===== config.mk =====
export PLATFORM = ihp-sg13g2
export DESIGN_NAME = seg_scan_driver_flat
export DESIGN_NICKNAME = d
export VERILOG_FILES = /design/src/rtl/seg_scan_pkg.sv /design/src/rtl/seg_scan_driver_if.sv /design/src/rtl/seg_hex_decoder.sv /design/src/rtl/seg_scan_driver.sv /design/src/flat_wrapper.sv
export SDC_FILE = /design/constraint.sdc
export NUM_CORES = 1
export LEC_CHECK = 0
export BUFFER_PORTS_ARGS = -buffer_cell sg13g2_buf_2
export CORE_MARGIN = 30
export CORE_UTILIZATION = 52
export CTS_CLUSTER_SIZE = 8
export DETAILED_ROUTE_END_ITERATION = 6
export GPL_TIMING_DRIVEN = 0
export PLACE_DENSITY = 0.78
export SYNTH_ARGS = -nofsm -noshare
export SYNTH_HDL_FRONTEND = slang
export SYNTH_SLANG_ARGS = --single-unit

===== constraint.sdc =====
create_clock -name clk -period 1.4 [get_ports clk]
set_clock_uncertainty 0.05 [all_clocks]
set_input_delay 0.14 -clock clk [delete_from_list [all_inputs] [get_ports clk]]
set_output_delay 0.14 -clock clk [all_outputs]
set_load 0.005 [all_outputs]

===== src/rtl/seg_scan_pkg.sv =====
// Shared constants and the hex-to-segment decode function for seg_scan_driver.
// Segment order is {p,g,f,e,d,c,b,a}; every code is active-low.
package seg_scan_pkg;

    localparam logic [7:0] SEG_0   = 8'hC0;
    localparam logic [7:0] SEG_1   = 8'hF9;
    localparam logic [7:0] SEG_2   = 8'hA4;
    localparam logic [7:0] SEG_3   = 8'hB0;
    localparam logic [7:0] SEG_4   = 8'h99;
    localparam logic [7:0] SEG_5   = 8'h92;
    localparam logic [7:0] SEG_6   = 8'h82;
    localparam logic [7:0] SEG_7   = 8'hF8;
    localparam logic [7:0] SEG_8   = 8'h80;
    localparam logic [7:0] SEG_9   = 8'h90;
    localparam logic [7:0] SEG_A   = 8'h88;
    localparam logic [7:0] SEG_B   = 8'h83;
    localparam logic [7:0] SEG_C   = 8'hC6;
    localparam logic [7:0] SEG_D   = 8'hA1;
    localparam logic [7:0] SEG_E   = 8'h86;
    localparam logic [7:0] SEG_F   = 8'h8E;
    localparam logic [7:0] SEG_OFF = 8'hFF;

    function automatic logic [7:0] hex2seg(input logic [3:0] nibble, input logic dp);
        logic [7:0] code;
        case (nibble)
            4'h0:    code = SEG_0;
            4'h1:    code = SEG_1;
            4'h2:    code = SEG_2;
            4'h3:    code = SEG_3;
            4'h4:    code = SEG_4;
            4'h5:    code = SEG_5;
            4'h6:    code = SEG_6;
            4'h7:    code = SEG_7;
            4'h8:    code = SEG_8;
            4'h9:    code = SEG_9;
            4'hA:    code = SEG_A;
            4'hB:    code = SEG_B;
            4'hC:    code = SEG_C;
            4'hD:    code = SEG_D;
            4'hE:    code = SEG_E;
            default: code = SEG_F;
        endcase
        code[7] = ~dp;
        return code;
    endfunction

endpackage


===== src/rtl/seg_scan_driver_if.sv =====
// Display-side bundle of seg_scan_driver: display request inputs and the
// multiplexed segment/anode outputs. The driver uses the slave modport.
interface seg_scan_driver_if #(
    parameter int DIGITS = 8
);
    logic [4*DIGITS-1:0] data;
    logic [DIGITS-1:0]   point;
    logic [DIGITS-1:0]   blank;
    logic                le;
    logic                hold;
    logic                lz_en;
    logic [7:0]          seg;
    logic [DIGITS-1:0]   an;
    logic                frame_done;

    modport master (
        output data, point, blank, le, hold, lz_en,
        input  seg, an, frame_done
    );

    modport slave (
        input  data, point, blank, le, hold, lz_en,
        output seg, an, frame_done
    );
endinterface


===== src/rtl/seg_hex_decoder.sv =====
// Single shared hex-to-7-segment decoder; en=0 forces every segment off.
module seg_hex_decoder
    import seg_scan_pkg::*;
(
    input  logic [3:0] nibble,
    input  logic       dp,
    input  logic       en,
    output logic [7:0] seg
);
    assign seg = en ? hex2seg(nibble, dp) : SEG_OFF;
endmodule


===== src/rtl/seg_scan_driver.sv =====
// Time-multiplexed common-anode display driver with frame-synchronous snapshot.
// Define SEG_SCAN_DEADTIME_EN to blank the anodes for DEAD cycles at each slot start.
module seg_scan_driver
    import seg_scan_pkg::*;
#(
    parameter int DIGITS = 8,
    parameter int DIV    = 100000,
    parameter int DEAD   = 16
) (
    input  logic             clk,
    input  logic             rst_n,
    seg_scan_driver_if.slave bus
);
    localparam int CW = (DIV > 1) ? $clog2(DIV) : 1;
    localparam int IW = (DIGITS > 1) ? $clog2(DIGITS) : 1;
    localparam logic [CW-1:0] CNT_LAST = CW'(DIV - 1);
    localparam logic [IW-1:0] IDX_LAST = IW'(DIGITS - 1);

    if (DIGITS < 1 || DIGITS > 16) begin : g_chk_digits
        $error("seg_scan_driver: DIGITS must be within 1..16");
    end
    if (DIV < 2) begin : g_chk_div
        $error("seg_scan_driver: DIV must be at least 2");
    end
    if (DEAD >= DIV) begin : g_chk_dead
        $error("seg_scan_driver: DEAD must be less than DIV");
    end

    logic [CW-1:0]            cnt;
    logic [IW-1:0]            idx;
    logic [DIGITS-1:0][3:0]   snap_data;
    logic [DIGITS-1:0]        snap_point;
    logic [DIGITS-1:0]        snap_blank;
    logic                     load_pending;
    logic [7:0]               seg_q;
    logic [DIGITS-1:0]        an_q;
    logic                     frame_done_q;

    logic                     tick;
    logic                     frame_end;
    logic                     load;
    logic [DIGITS-1:0][3:0]   cur_data;
    logic [DIGITS-1:0]        cur_point;
    logic [DIGITS-1:0]        cur_blank;
    logic                     zero_above;
    logic                     suppress;
    logic                     dec_en;
    logic [7:0]               dec_seg;
    logic [7:0]               seg_next;
    logic [DIGITS-1:0]        an_next;

    assign tick      = (cnt == CNT_LAST);
    assign frame_end = tick && (idx == IDX_LAST);
    assign load      = load_pending || (frame_end && !bus.hold);

    // The very first slot after reset shows live inputs, which are being loaded on that same edge.
    assign cur_data  = load_pending ? bus.data  : snap_data;
    assign cur_point = load_pending ? bus.point : snap_point;
    assign cur_blank = load_pending ? bus.blank : snap_blank;

    always_comb begin
        zero_above = 1'b1;
        for (int j = 0; j < DIGITS; j++) begin
            if (IW'(j) >= idx && cur_data[j] != 4'h0) zero_above = 1'b0;
        end
    end

    assign suppress = bus.lz_en && (idx != '0) && zero_above;
    assign dec_en   = !bus.le && !cur_blank[idx];

    seg_hex_decoder u_dec (
        .nibble (cur_data[idx]),
        .dp     (cur_point[idx]),
        .en     (dec_en),
        .seg    (dec_seg)
    );

    // A suppressed leading zero keeps only its decimal point.
    assign seg_next = (suppress && dec_en) ? {~cur_point[idx], 7'h7F} : dec_seg;

    always_comb begin
        // NOTE: every combinational output gets a default first, so no latch is inferred.
        an_next      = '1;
        an_next[idx] = 1'b0;
`ifdef SEG_SCAN_DEADTIME_EN
        if (cnt < CW'(DEAD)) an_next = '1;
`endif
    end

    always_ff @(posedge clk or negedge rst_n) begin
        if (!rst_n) begin
            cnt          <= '0;
            idx          <= '0;
            snap_data    <= '0;
            snap_point   <= '0;
            snap_blank   <= '0;
            load_pending <= 1'b1;
            seg_q        <= SEG_OFF;
            an_q         <= '1;
            frame_done_q <= 1'b0;
        end else begin
            // NOTE: non-blocking assignments so every register samples pre-edge values.
            cnt <= tick ? '0 : cnt + 1'b1;
            if (tick) idx <= (idx == IDX_LAST) ? '0 : idx + 1'b1;
            if (load) begin
                snap_data    <= bus.data;
                snap_point   <= bus.point;
                snap_blank   <= bus.blank;
                load_pending <= 1'b0;
            end
            seg_q        <= seg_next;
            an_q         <= an_next;
            frame_done_q <= frame_end;
        end
    end

    assign bus.seg        = seg_q;
    assign bus.an         = an_q;
    assign bus.frame_done = frame_done_q;

endmodule

===== src/flat_wrapper.sv =====
// flat-port wrapper written by rule: the top's interface ports become plain ports
module seg_scan_driver_flat import seg_scan_pkg::*;
#(
    parameter int DIGITS = 8,
    parameter int DIV    = 100000,
    parameter int DEAD   = 16
)
  (clk, rst_n, bus_data, bus_point, bus_blank, bus_le, bus_hold, bus_lz_en, bus_seg, bus_an, bus_frame_done);
  seg_scan_driver_if #(.DIGITS(DIGITS)) bus_i ();
  input  logic clk;
  input  logic rst_n;
  input wire logic [$bits(bus_i.data)-1:0] bus_data;
  input wire logic [$bits(bus_i.point)-1:0] bus_point;
  input wire logic [$bits(bus_i.blank)-1:0] bus_blank;
  input wire logic [$bits(bus_i.le)-1:0] bus_le;
  input wire logic [$bits(bus_i.hold)-1:0] bus_hold;
  input wire logic [$bits(bus_i.lz_en)-1:0] bus_lz_en;
  output wire logic [$bits(bus_i.seg)-1:0] bus_seg;
  output wire logic [$bits(bus_i.an)-1:0] bus_an;
  output wire logic [$bits(bus_i.frame_done)-1:0] bus_frame_done;
  assign bus_i.data = bus_data;
  assign bus_i.point = bus_point;
  assign bus_i.blank = bus_blank;
  assign bus_i.le = bus_le;
  assign bus_i.hold = bus_hold;
  assign bus_i.lz_en = bus_lz_en;
  assign bus_seg = bus_i.seg;
  assign bus_an = bus_i.an;
  assign bus_frame_done = bus_i.frame_done;
  seg_scan_driver #(.DIGITS(DIGITS), .DIV(DIV), .DEAD(DEAD)) u_core (.clk(clk), .rst_n(rst_n), .bus(bus_i));
endmodule

# --- Yosys cells after proc, flatten, opt, wreduce, memory -nomap -nowiden ---
# Memory sizes are Yosys's and may differ from the RTL's.
# Cells that the tools add are included.
totals:
  reg_bits: 86
  mem_bits_ro: 112
  word_cells: 82
  mem_count: 1
memory_table:
  columns: ["memory", "words", "word_bits", "rd", "rd_clocked_by_memory_dff", "wr", "line", "rtl"]
  rows:
  - ["(no name shown)", 16, 7, 1, 0, 0, "seg_scan_pkg.sv:25", "case (nibble)"]
op_classes:
  n_addsub: 2
  magnitude_cmp: 9
  n_eq_ne: 2
  muxes: 23
  bitwise: 2
  reduce_logical: 27
op_table:
  columns: ["op", "count"]
  rows:
  - ["two-way mux 32 bit", 1]
  - ["two-way mux 8 bit", 4]
  - ["nonzero test 4 bit", 8]
  - ["adder 17 x 1 -> 17 bit (second input constant)", 1]
  - ["equality test 17 bit (second input constant)", 1]
  - ["two-way mux 17 bit", 1]
  - ["logical AND 1 bit", 14]
  - ["binary-select mux 4 bit (select 3 bit)", 1]
  - ["two-way mux 1 bit", 11]
  - ["greater-or-equal comparator 3 bit (first input constant)", 3]
  - ["NOT 8 bit", 1]
  - ["binary-select mux 1 bit (select 3 bit)", 2]
  - ["greater-or-equal comparator 1 x 3 -> 1 bit (first input constant)", 2]
  - ["greater-or-equal comparator 2 x 3 -> 1 bit (first input constant)", 2]
  - ["< comparator 3 x 4 -> 1 bit (second input constant)", 1]
  - ["two-way mux 4 bit", 1]
  - ["adder 3 x 1 -> 3 bit (second input constant)", 1]
  - ["demux 1 bit (select 3 bit)", 1]
  - ["equality test 3 bit (second input constant)", 1]
  - ["greater-or-equal comparator 3 x 1 -> 1 bit (second input constant)", 1]
  - ["logical NOT 1 bit", 3]
  - ["two-way mux 3 bit", 1]
  - ["nonzero test 3 bit", 1]
  - ["logical OR 1 bit", 1]
  - ["NOT 1 bit", 1]

# --- Longest topological paths before layout ---
# Gate-level depths: netlist of the first run.
logic_depth:
  ltp_word: 14
  depth_mapped: 11
  depth_no_buf: 6

# --- Hierarchy ---
# Synthesis of the first run repeated with hierarchy kept, for this count alone.
hier_totals:
  cells_unflattened: 409
  area_unflattened_um2: 8552.8
modules_own_cells:
  columns: ["mod", "n_inst", "cells_each", "area_each_um2", "seq_area_each_um2"]
  rows:
  - ["seg_scan_driver", 1, 365, 8075.6, 4213.0]
  - ["seg_hex_decoder", 1, 44, 477.2, 0.0]

# --- Worst setup path before layout of the first run ---
# No wires, ideal clock.
synth_path:
  path_type: "reg-to-reg"
  startpoint: "register u_core.cnt[0]"
  endpoint: "register u_core.snap_data[29] (netlist name)"
  setup_time_ns: 0.122
  arrival_ns: 1.360
  t_required_ns: 1.228
  path_slack_ns: -0.131
  path_stages_with_launch: 12
  path_buffers: 5
  period_less_slack_ns: 1.531
  path_cell_list: "dfrbpq_1 > and4_2 > and2_1 > buf_8 > and4_1 > buf_8 > nand2_2 > o21ai_1 > buf_4 > buf_16 > buf_16 > mux2_1"
synth_between:
  elab_chain_cells: 4
synth_lines:
  columns: ["element", "line", "rtl"]
  rows:
  - ["start, declared", "seg_scan_driver.sv:29", "logic [CW-1:0] cnt;"]
  - ["start signal, assigned", "seg_scan_driver.sv:103", "cnt <= tick ? '0 : cnt + 1'b1;"]
  - ["equality test 17 bit", "seg_scan_driver.sv:52", "assign tick = (cnt == CNT_LAST);"]
  - ["logical AND 1 bit", "seg_scan_driver.sv:53", "assign frame_end = tick && (idx == IDX_LAST);"]
  - ["logical AND 1 bit", "seg_scan_driver.sv:54", "assign load = load_pending || (frame_end && !bus.hold);"]
  - ["logical OR 1 bit", "seg_scan_driver.sv:54", null]
  - ["end signal, assigned", "seg_scan_driver.sv:106", "snap_data <= bus.data;"]
  - ["end, declared", "seg_scan_driver.sv:31", "logic [DIGITS-1:0][3:0] snap_data;"]
# Every way passes these cells.
# A chain may end at the register's enable or synchronous reset.

# --- Worst setup path after layout of the first run ---
layout_path:
  startpoint: "register u_core.cnt[0]"
  endpoint: "register u_core.snap_point[5]"
layout_between:
  elab_chain_cells: 4
layout_lines:
  columns: ["element", "line", "rtl"]
  rows:
  - ["equality test 17 bit", "seg_scan_driver.sv:52", null]
  - ["logical AND 1 bit", "seg_scan_driver.sv:53", null]
  - ["logical AND 1 bit", "seg_scan_driver.sv:54", null]
  - ["logical OR 1 bit", "seg_scan_driver.sv:54", null]
  - ["end signal, assigned", "seg_scan_driver.sv:107", "snap_point <= bus.point;"]
  - ["end, declared", "seg_scan_driver.sv:32", "logic [DIGITS-1:0] snap_point;"]
# Every way passes these cells.

==> flow_summary.toml, run 1 <==
[outcome]
status = "finished with violations"
violations = "fanout limit, setup timing"

[route]
drc_errors = 0
first_pass_iters = 5
ant_nets = 0
wirelength_um = 21190
drtIter0Drc = 343
wl_per_cell_um = 33.80
vias = 4158
viasPerCell = 6.632

[die]
die_w_um = 188.5
ios = 70
die_h_um = 188.5
n_tap_cell = 0
dieArea_um2 = 35520
start_util_pct = 53.69
design.core.area_um2 = 15990
rows = 33

[timing]
min_period_ns = 1.690
rsz0062_at_grt = "true"
slew_violations = 0
hold_viol = 0
setup_tns_ns = -13.04
fanout_violations = 1
setup_ws_ns = -0.2897
fmax_mhz = 591.8
finalCritPeriodShare_pct = 120.7
worst_slew_pin_slew_ns = 0.2599
relSlewSlack_pct = 89.63
finalSetupViolations = 55

[logic_synthesis]
ys_ff_latch = 86
ys_seq_area_share_pct = 49.08
synth.distinct_cells = 36
synthCells = 388
synthFlopType = "dfrbpq_1"
synth_top_area_share_pct = 49.08
syn_area_um2 = 8584
synth.net_count = 441
synth_largest_area_cell = "dfrbpq_1"
yosys_warnings = 1
synthTopCellsByArea = "dfrbpq_1, mux2_1, mux4_1"
syn_avg_cell_area_um2 = 22.12

[global_route]
grt_max_degree = 17
antenna_found_initial = 0
grt_pass1_wl_um = 30370
grt_overflow_total = 0
grt_pass1_vias = 4232
grt_util_all_layers_pct = 7.478

[layout]
multi_input_area_um2 = 3807
seq_area_um2 = 4224
n_antenna_cell = 0
area_growth_pct = 40.10
fin_nets = 667
final_cell_mix = "dfrbpq_1, buf_2, mux2_1"
stdcell_count = 627
drive_gt1_share_pct = 28.39
fin_area_um2 = 12030
final_common_cell = "dfrbpq_1"
nFillCells = 582

[clock_network]
cts_tree = "built"
clkTransAtPathRegs_ns = 0.04
cts_max_path_buffers = 2
cts-htree-levels = 4
clk_latency_ns = 0.34
numCtsBuffers = 17
cts_sinks = 86
clock-root-buffer = "buf_4"

[power]
power.density_nw_per_um2 = 492.2
p_leak_nw = 381.2
power_mw = 5.919
peakVddDrop_uv = 7075

[setup_path]
startpoint_type = "flip-flop"
arrival_ns = 1.86
cp_top_family = "simple AND/OR/NAND/NOR gates"
crit_type = "flip-flop to flip-flop"
endpoint_kind = "flip-flop"
crit_top_cell = "buf_16"
cp.required_ns = 1.57
slowest_delay_ns = 0.19
path_cells = "and4_2 > and2_1 > and4_1 > buf_8 > nand2_2 > o21ai_1 > buf_4 > buf_16 > buf_16 > buf_16 > buf_16 > mux2_1"
path_max_fanout = 8
crit_slowest_cell = "dfrbpq_2"
critPathBufInv = 6

[job]
cap_violations = 0

[placed_design]
pre_cts_ws_ns = -1.369
post_dp_cell_area_um2 = 9469
gp_congestion = 0.5207
place_hpwl_um = 14110
io_buffers = 69
dp_cells = 489

[hold_path]
holdCritPathClass = "primary input to asynchronous set/reset pin"
[path summary, 6_finish.rpt]
check / startpoint / end / slack [ns] / depth (start not counted)
setup / recovery: u_core.cnt[0] / u_core.snap_point[5] / -0.29 / 12
hold / removal: rst_n / u_core.bus.seg[7] / 0.1 / 2
hold reg to reg: u_core.cnt[4] / u_core.cnt[4] / 0.24 / 1
min in group clk: u_core.cnt[4] / u_core.cnt[4] / 0.24 / 1
max in group asynchronous: rst_n / u_core.bus.an[1] / 0.45 / 5
setup reg to reg: u_core.cnt[0] / u_core.snap_point[5] / -0.29 / 12
[registers in the layout, summed over array words and instances, names as in the netlist]
| name | flops |
|---|---|
| u_core.snap_blank | 8 |
| u_core.snap_data | 32 |
| u_core.load_pending | 1 |
| u_core.bus.seg | 8 |
| u_core.idx | 3 |
| u_core.bus.frame_done | 1 |
| u_core.snap_point | 8 |
| u_core.bus.an | 8 |
| u_core.cnt | 17 |
[worst reg2reg max path: stages, from the launching register on]
cell	delay, ns
dfrbpq_2	0.19
and4_2	0.19
and2_1	0.10
and4_1	0.19
buf_8	0.09
nand2_2	0.06
o21ai_1	0.11
buf_4	0.15
buf_16	0.08
buf_16	0.07
buf_16	0.07
buf_16	0.07
mux2_1	0.16
[synthesized netlist by cell type (9+ instances only)]
cell type  number
a221oi_1        9
inv_1          26
nor4_1         16
xnor2_1        16
nand2_1        14
dfrbpq_1       86
mux4_1         21
mux2_1         63
and2_1         11
o21ai_1        10
nor3_1         20
nor2_1         20
[routing by layer]
layer   track usage, %  wire (um)  up-vias
Metal4          0.3205       1281        4
Metal5               0         40        -
Metal2           19.46      11310     1989
Metal3           11.10       8558      201
Metal1               -          -     1964
[repair_timing]
| item | CTS | global route |
|---|---|---|
| pin swaps | 26 | 28 |
| setup buffers | 41 | 23 |
| hold buffers | 49 | 0 |
| endpoints found under the hold margin | 49 | 0 |
| setup endpoints to repair | 58 | 59 |
| resized for setup | 64 | 42 |
[where the power goes]
part	switching (mW)	internal, mW
Sequential	0.0717	3.45
Clock	0.698	0.924
Combinational	0.290	0.487
Total	1.06	4.86
[cell families after synthesis]
kind of cell	Yosys count	share of synthesized area [%]
buf+inv	49	7.652
compound gates	37	4.880
other cells	1	0.08455
mux	84	22.64
simple gates	112	12.45
flops	86	49.08
xor+xnor	19	3.213
[area by class of cell]
cell class / count / share of cell area [%]
plain buffers: 18 / 3.651
clock buffers: 22 / 3.561
clock inverters: 10 / 0.4526
inverters: 26 / 1.177
multi-input cells: 252 / 31.65
flip-flops and latches: 86 / 35.12
tie cells: 1 / 0.06035
repair buffers: 212 / 24.32
[metrics by stage]
| step | hold WS (ns) | utilization [%] |
|---|---|---|
| after floorplan | 0.1870 | - |
| after global placement | 0.2127 | 57.78 |
| after detailed placement | 0.2171 | 59.23 |
| after CTS | 0.08808 | 71.99 |
| after global routing | 0.09338 | 75.22 |
| final | 0.09567 | 75.22 |
Power figures use the tool's default switching activity.
==> run 2, diff against run 1 <==
Settings changed: PLACE_DENSITY 0.78 to unset, PLACE_DENSITY_LB_ADDON set to 0.3, REMOVE_ABC_BUFFERS set to 1, TNS_END_PERCENT set to 1.
==> run 2 against run 1 <==
Net effect: register-to-register slack better by 0.11 ns; final cell count down 8.3%; global-route usage fell by 0.65 points; utilization shrank 7.1 points; combinational power decreased by 16%; design area fell by 9.4%; sequential share of layout area up 3.6 points; the flow still finishes with violations (fanout limit, setup timing); worst setup slack better by 0.11 ns; sequential power about the same; largest cell class unchanged; count of clock-buffer cells in the layout decreased by 5; routed wire length down 15%.
==> flow_summary.toml, run 2 (synthesis results as in run 1) <==
[setup_path]
slowest_delay_ns = 0.26
path_max_fanout = 7
crit_type = "flip-flop to flip-flop"
crit_top_cell = "a221oi_1"
crit_slowest_cell = "a221oi_1"
rr_endpoint = "u_core.bus.seg[4]"
startpoint_type = "flip-flop"
path_cells = "buf_8 > buf_16 > mux2_1 > a221oi_1 > a21o_2 > nand2_2 > buf_4 > o21ai_1 > a221oi_1"
rr_worst_depth = 9
cp.required_ns = 1.55
arrival_ns = 1.73
rrSetupSlack_ns = -0.18
timing.rr.start = "u_core.load_pending"
endpoint_kind = "flip-flop"

[placed_design]
io_buffers = 69
gp_congestion = 0.5080
post_dp_cell_area_um2 = 9028
dp_cells = 480
place_hpwl_um = 13270

[layout]
reg_top3 = "u_core.snap_data x32, u_core.cnt x17"
drive_gt1_share_pct = 26.09
nFillCells = 702
n_antenna_cell = 0
largest_reg_flops = 32
stdcell_count = 575
regMostFlops = "u_core.snap_data"
fin_area_um2 = 10900
final_common_cell = "dfrbpq_1"
fin_nets = 620
final_cell_mix = "dfrbpq_1, buf_2, mux2_1"
area_growth_pct = 26.95

[timing]
finalCritPeriodShare_pct = 112.7
hold_viol = 0
timing.hold.ws_ns = 0.2153
rsz0062_at_grt = "true"
setup_ws_ns = -0.1780
slew_violations = 0
fanout_violations = 1
worst_slew_pin_slew_ns = 0.2601
relSlewSlack_pct = 89.63
finalSetupViolations = 54
fmax_mhz = 633.7
min_period_ns = 1.578

[clock_network]
clkTransAtPathRegs_ns = 0.04
numCtsBuffers = 17
clock-root-buffer = "buf_4"
cts_max_path_buffers = 2
cts_tree = "built"
clk_latency_ns = 0.34
cts_sinks = 86
cts-htree-levels = 4

[outcome]
status = "finished with violations"
violations = "fanout limit, setup timing"

[power]
power_mw = 5.720
power.density_nw_per_um2 = 524.9
p_leak_nw = 415.4
peakVddDrop_uv = 6412

[die]
die_w_um = 188.5
dieArea_um2 = 35520
n_tap_cell = 0
design.core.area_um2 = 15990
ios = 70
start_util_pct = 53.69
rows = 33
die_h_um = 188.5

[global_route]
grt_pass1_wl_um = 28090
grt_max_degree = 17
grt_util_all_layers_pct = 6.830
grt_overflow_total = 0
antenna_found_initial = 0
grt_pass1_vias = 4011

[route]
drc_errors = 0
drtIter0Drc = 325
wirelength_um = 18110
ant_nets = 0
wl_per_cell_um = 31.49
vias = 3788
viasPerCell = 6.588
first_pass_iters = 4

[hold_path]
holdPathStages = 5
hold-path-endpoint = "u_core.snap_data[14]"
holdCritPathClass = "primary input to flip-flop"
hold_path.startpoint = "bus_hold"

[job]
cap_violations = 0
-- run 2: where the power goes --
group / internal [mW] / switching, mW
Clock: 0.883 / 0.667
Sequential: 3.45 / 0.0710
Combinational: 0.398 / 0.251
Total: 4.73 / 0.988
-- run 2: layout make-up --
| type | count | area, um^2 | share of cell area (%) |
|---|---|---|---|
| clock inverters | 10 | 54.43 | 0.4995 |
| repair buffers | 183 | 2315 | 21.25 |
| inverters | 26 | 148.8 | 1.365 |
| clock buffers | 17 | 391.9 | 3.596 |
| flip-flops and latches | 86 | 4222 | 38.74 |
| multi-input cells | 252 | 3758 | 34.48 |
| tie cells | 1 | 7.258 | 0.06660 |
-- run 2: worst max path at each step --
stage | start | endpoint | slack [ns] | cells after the start
global placement | u_core.idx[0] | u_core.snap_point[0] | -2.72 | 4
global route | u_core.load_pending | u_core.bus.seg[3] | -0.29 | 8
floorplan | u_core.cnt[0] | u_core.snap_blank[0] | -1.75 | 6
detailed placement | u_core.cnt[1] | u_core.snap_data[7] | -0.71 | 8
CTS | u_core.load_pending | u_core.bus.seg[3] | -0.14 | 8
finish | u_core.load_pending | u_core.bus.seg[4] | -0.18 | 9
-- run 2: layer usage --
metal	track usage (%)	wire length (um)
Metal5	0	35
Metal2	17.85	10010
Metal3	10.28	7481
Metal4	0.03698	578
-- run 2: timing repair --
| action | CTS | global route |
|---|---|---|
| endpoints found under the setup margin | 58 | 58 |
| hold buffers | 49 | 0 |
| setup buffers | 21 | 0 |
| endpoints found under the hold margin | 49 | 0 |
| pin swaps | 13 | 6 |
| cloned | 0 | 0 |
| resized for setup | 78 | 3 |
-- run 2: per-stage QoR --
step | utilization, % | TNS, ns | setup WS, ns
global route | 68.16 | -10.13 | -0.2889
detailed placement | 56.47 | -31.58 | -0.7145
floorplan | - | -88.34 | -1.755
global placement | 54.39 | -143.55 | -2.718
finish | 68.16 | -5.804 | -0.1780
CTS | 67.85 | -5.234 | -0.1405
-- run 2: worst max-delay path: cells and delay by family, from the launching register on --
| kind | cells | cell delay, ns |
|---|---|---|
| AOI/OAI and AO/OA | 4 | 0.62 |
| buffers and inverters | 3 | 0.27 |
| DFF | 1 | 0.21 |
| muxes | 1 | 0.17 |
| and+or+nand+nor | 1 | 0.12 |
==> run 3, diff against run 2 <==
Settings changed: PLACE_DENSITY set to 0.78, PLACE_DENSITY_LB_ADDON 0.3 to unset.
==> run 3 against run 2 <==
Net effect: the flow still finishes with violations (fanout limit, setup timing); critical endpoint is now u_core.snap_data[2]; clock power about the same; utilization shrank 0.10 points; global-route usage about the same; design area decreased by 0.15%; die area unchanged; critical path type unchanged; count of clock-buffer cells in the layout did not move; largest cell class unchanged.
==> flow_summary.toml, run 3 (synthesis results as in run 1) <==
[clock_network]
numCtsBuffers = 17
cts_max_path_buffers = 2
cts_tree = "built"
clock-root-buffer = "buf_4"
cts-htree-levels = 4
clkTransAtPathRegs_ns = 0.03
cts_sinks = 86
clk_latency_ns = 0.34

[global_route]
antenna_found_initial = 0
grt_max_degree = 17
grt_util_all_layers_pct = 6.849
grt_pass1_wl_um = 27810
grt_overflow_total = 0
grt_pass1_vias = 3895

[route]
drtIter0Drc = 212
wl_per_cell_um = 31.81
vias = 3817
ant_nets = 0
drc_errors = 0
first_pass_iters = 4
wirelength_um = 18420
viasPerCell = 6.592

[timing]
fanout_violations = 1
finalSetupViolations = 57
setup_ws_ns = -0.1676
min_period_ns = 1.568
slew_violations = 0
rsz0062_at_grt = "true"
fmax_mhz = 637.9
relSlewSlack_pct = 90.02
finalCritPeriodShare_pct = 112.0
worst_slew_pin_slew_ns = 0.2503
hold_viol = 0

[layout]
area_growth_pct = 26.76
largest_reg_flops = 32
fin_nets = 624
reg_top3 = "u_core.snap_data x32, u_core.cnt x17"
fin_util_pct = 68.06
n_antenna_cell = 0
drive_gt1_share_pct = 26.25
regMostFlops = "u_core.snap_data"
final_cell_mix = "buf_2, dfrbpq_1, mux2_1"
stdcell_count = 579

[setup_path]
crit_type = "flip-flop to flip-flop"
cp_top_family = "simple AND/OR/NAND/NOR gates"
endpoint_kind = "flip-flop"
startpoint_type = "flip-flop"
cp.required_ns = 1.57
crit_top_cell = "and4_2"
arrival_ns = 1.74
slowest_delay_ns = 0.23
crit_start = "u_core.cnt[1]"
timing.rr.start = "u_core.cnt[1]"
critPathBufInv = 2
crit_slowest_cell = "and4_2"
path_max_fanout = 8
path_cells = "and4_2 > and2_2 > and4_2 > nand2_2 > o21ai_1 > buf_4 > buf_8 > mux2_1"

[power]
peakVddDrop_uv = 7402
power.density_nw_per_um2 = 523.9
p_leak_nw = 419.7

[die]
start_util_pct = 53.69
die_w_um = 188.5
dieArea_um2 = 35520
n_tap_cell = 0
die_h_um = 188.5
ios = 70
design.core.area_um2 = 15990
rows = 33

[placed_design]
place_hpwl_um = 13010
gp_congestion = 0.5370
dp_cells = 477
io_buffers = 69

[hold_path]
holdCritPathClass = "primary input to asynchronous set/reset pin"

[job]
cap_violations = 0

[outcome]
violations = "fanout limit, setup timing"
status = "finished with violations"
==> run 3: area by class of cell <==
| cell class | instances | area, um^2 |
|---|---|---|
| clock buffer | 17 | 391.9 |
| clock inverter | 10 | 54.43 |
| fill | 680 | 5106 |
| inverter | 26 | 143.3 |
| multi-input combinational | 252 | 3774 |
| sequential | 86 | 4226 |
| tie | 1 | 7.258 |
| timing repair buffer | 187 | 2284 |
==> run 3: metrics by stage <==
step	setup slack, ns	instance area (um^2)	total power [mW]	setup TNS [ns]	hold WS, ns
finish	-0.1676	10880	5.700	-8.162	0.1139
CTS	-0.1276	10740	5.678	-5.606	0.0004434
global route	-0.2813	10880	5.878	-11.51	0.09295
global placement	-2.701	8695	4.024	-142.14	0.2184
detailed placement	-0.6621	9007	4.010	-28.54	0.2288
floorplan	-1.755	8069	3.839	-88.34	0.1870
==> run 3: final timing paths <==
| kind | endpoint | slack [ns] | cells after the start |
|---|---|---|---|
| min in group clk | u_core.snap_data[8] | 0.21 | 4 |
| min | u_core.snap_data[8] | 0.11 | 2 |
| max reg2reg | u_core.snap_data[2] | -0.17 | 8 |
| max | u_core.snap_data[2] | -0.17 | 8 |
| max in group asynchronous | u_core.bus.an[6] | 0.55 | 4 |
| min reg2reg | u_core.cnt[1] | 0.23 | 1 |
==> run 3: where the power goes <==
part / switching (mW) / total [mW] / internal [mW]
sequential: 0.0685 / 3.52 / 3.45
clock: 0.655 / 1.54 / 0.884
combinational: 0.251 / 0.642 / 0.391
total: 0.975 / 5.70 / 4.73
==> run 3: repair_timing <==
item,CTS,global route
pin swaps,15,9
hold buffers,48,1
setup buffers,23,8
endpoints found under the hold margin,48,1
endpoints found under the setup margin,61,61
gates resized for setup,73,9
==> run 3: layer usage <==
metal	vias to the layer above	routed length (um)	part of all wire (%)	global-route usage, %
Metal2	1781	9778	53	17.97
Metal5	-	12	0.065	0
Metal1	1884	-	-	-
Metal3	150	7763	42	10.24
Metal4	2	865	4.7	0.04930
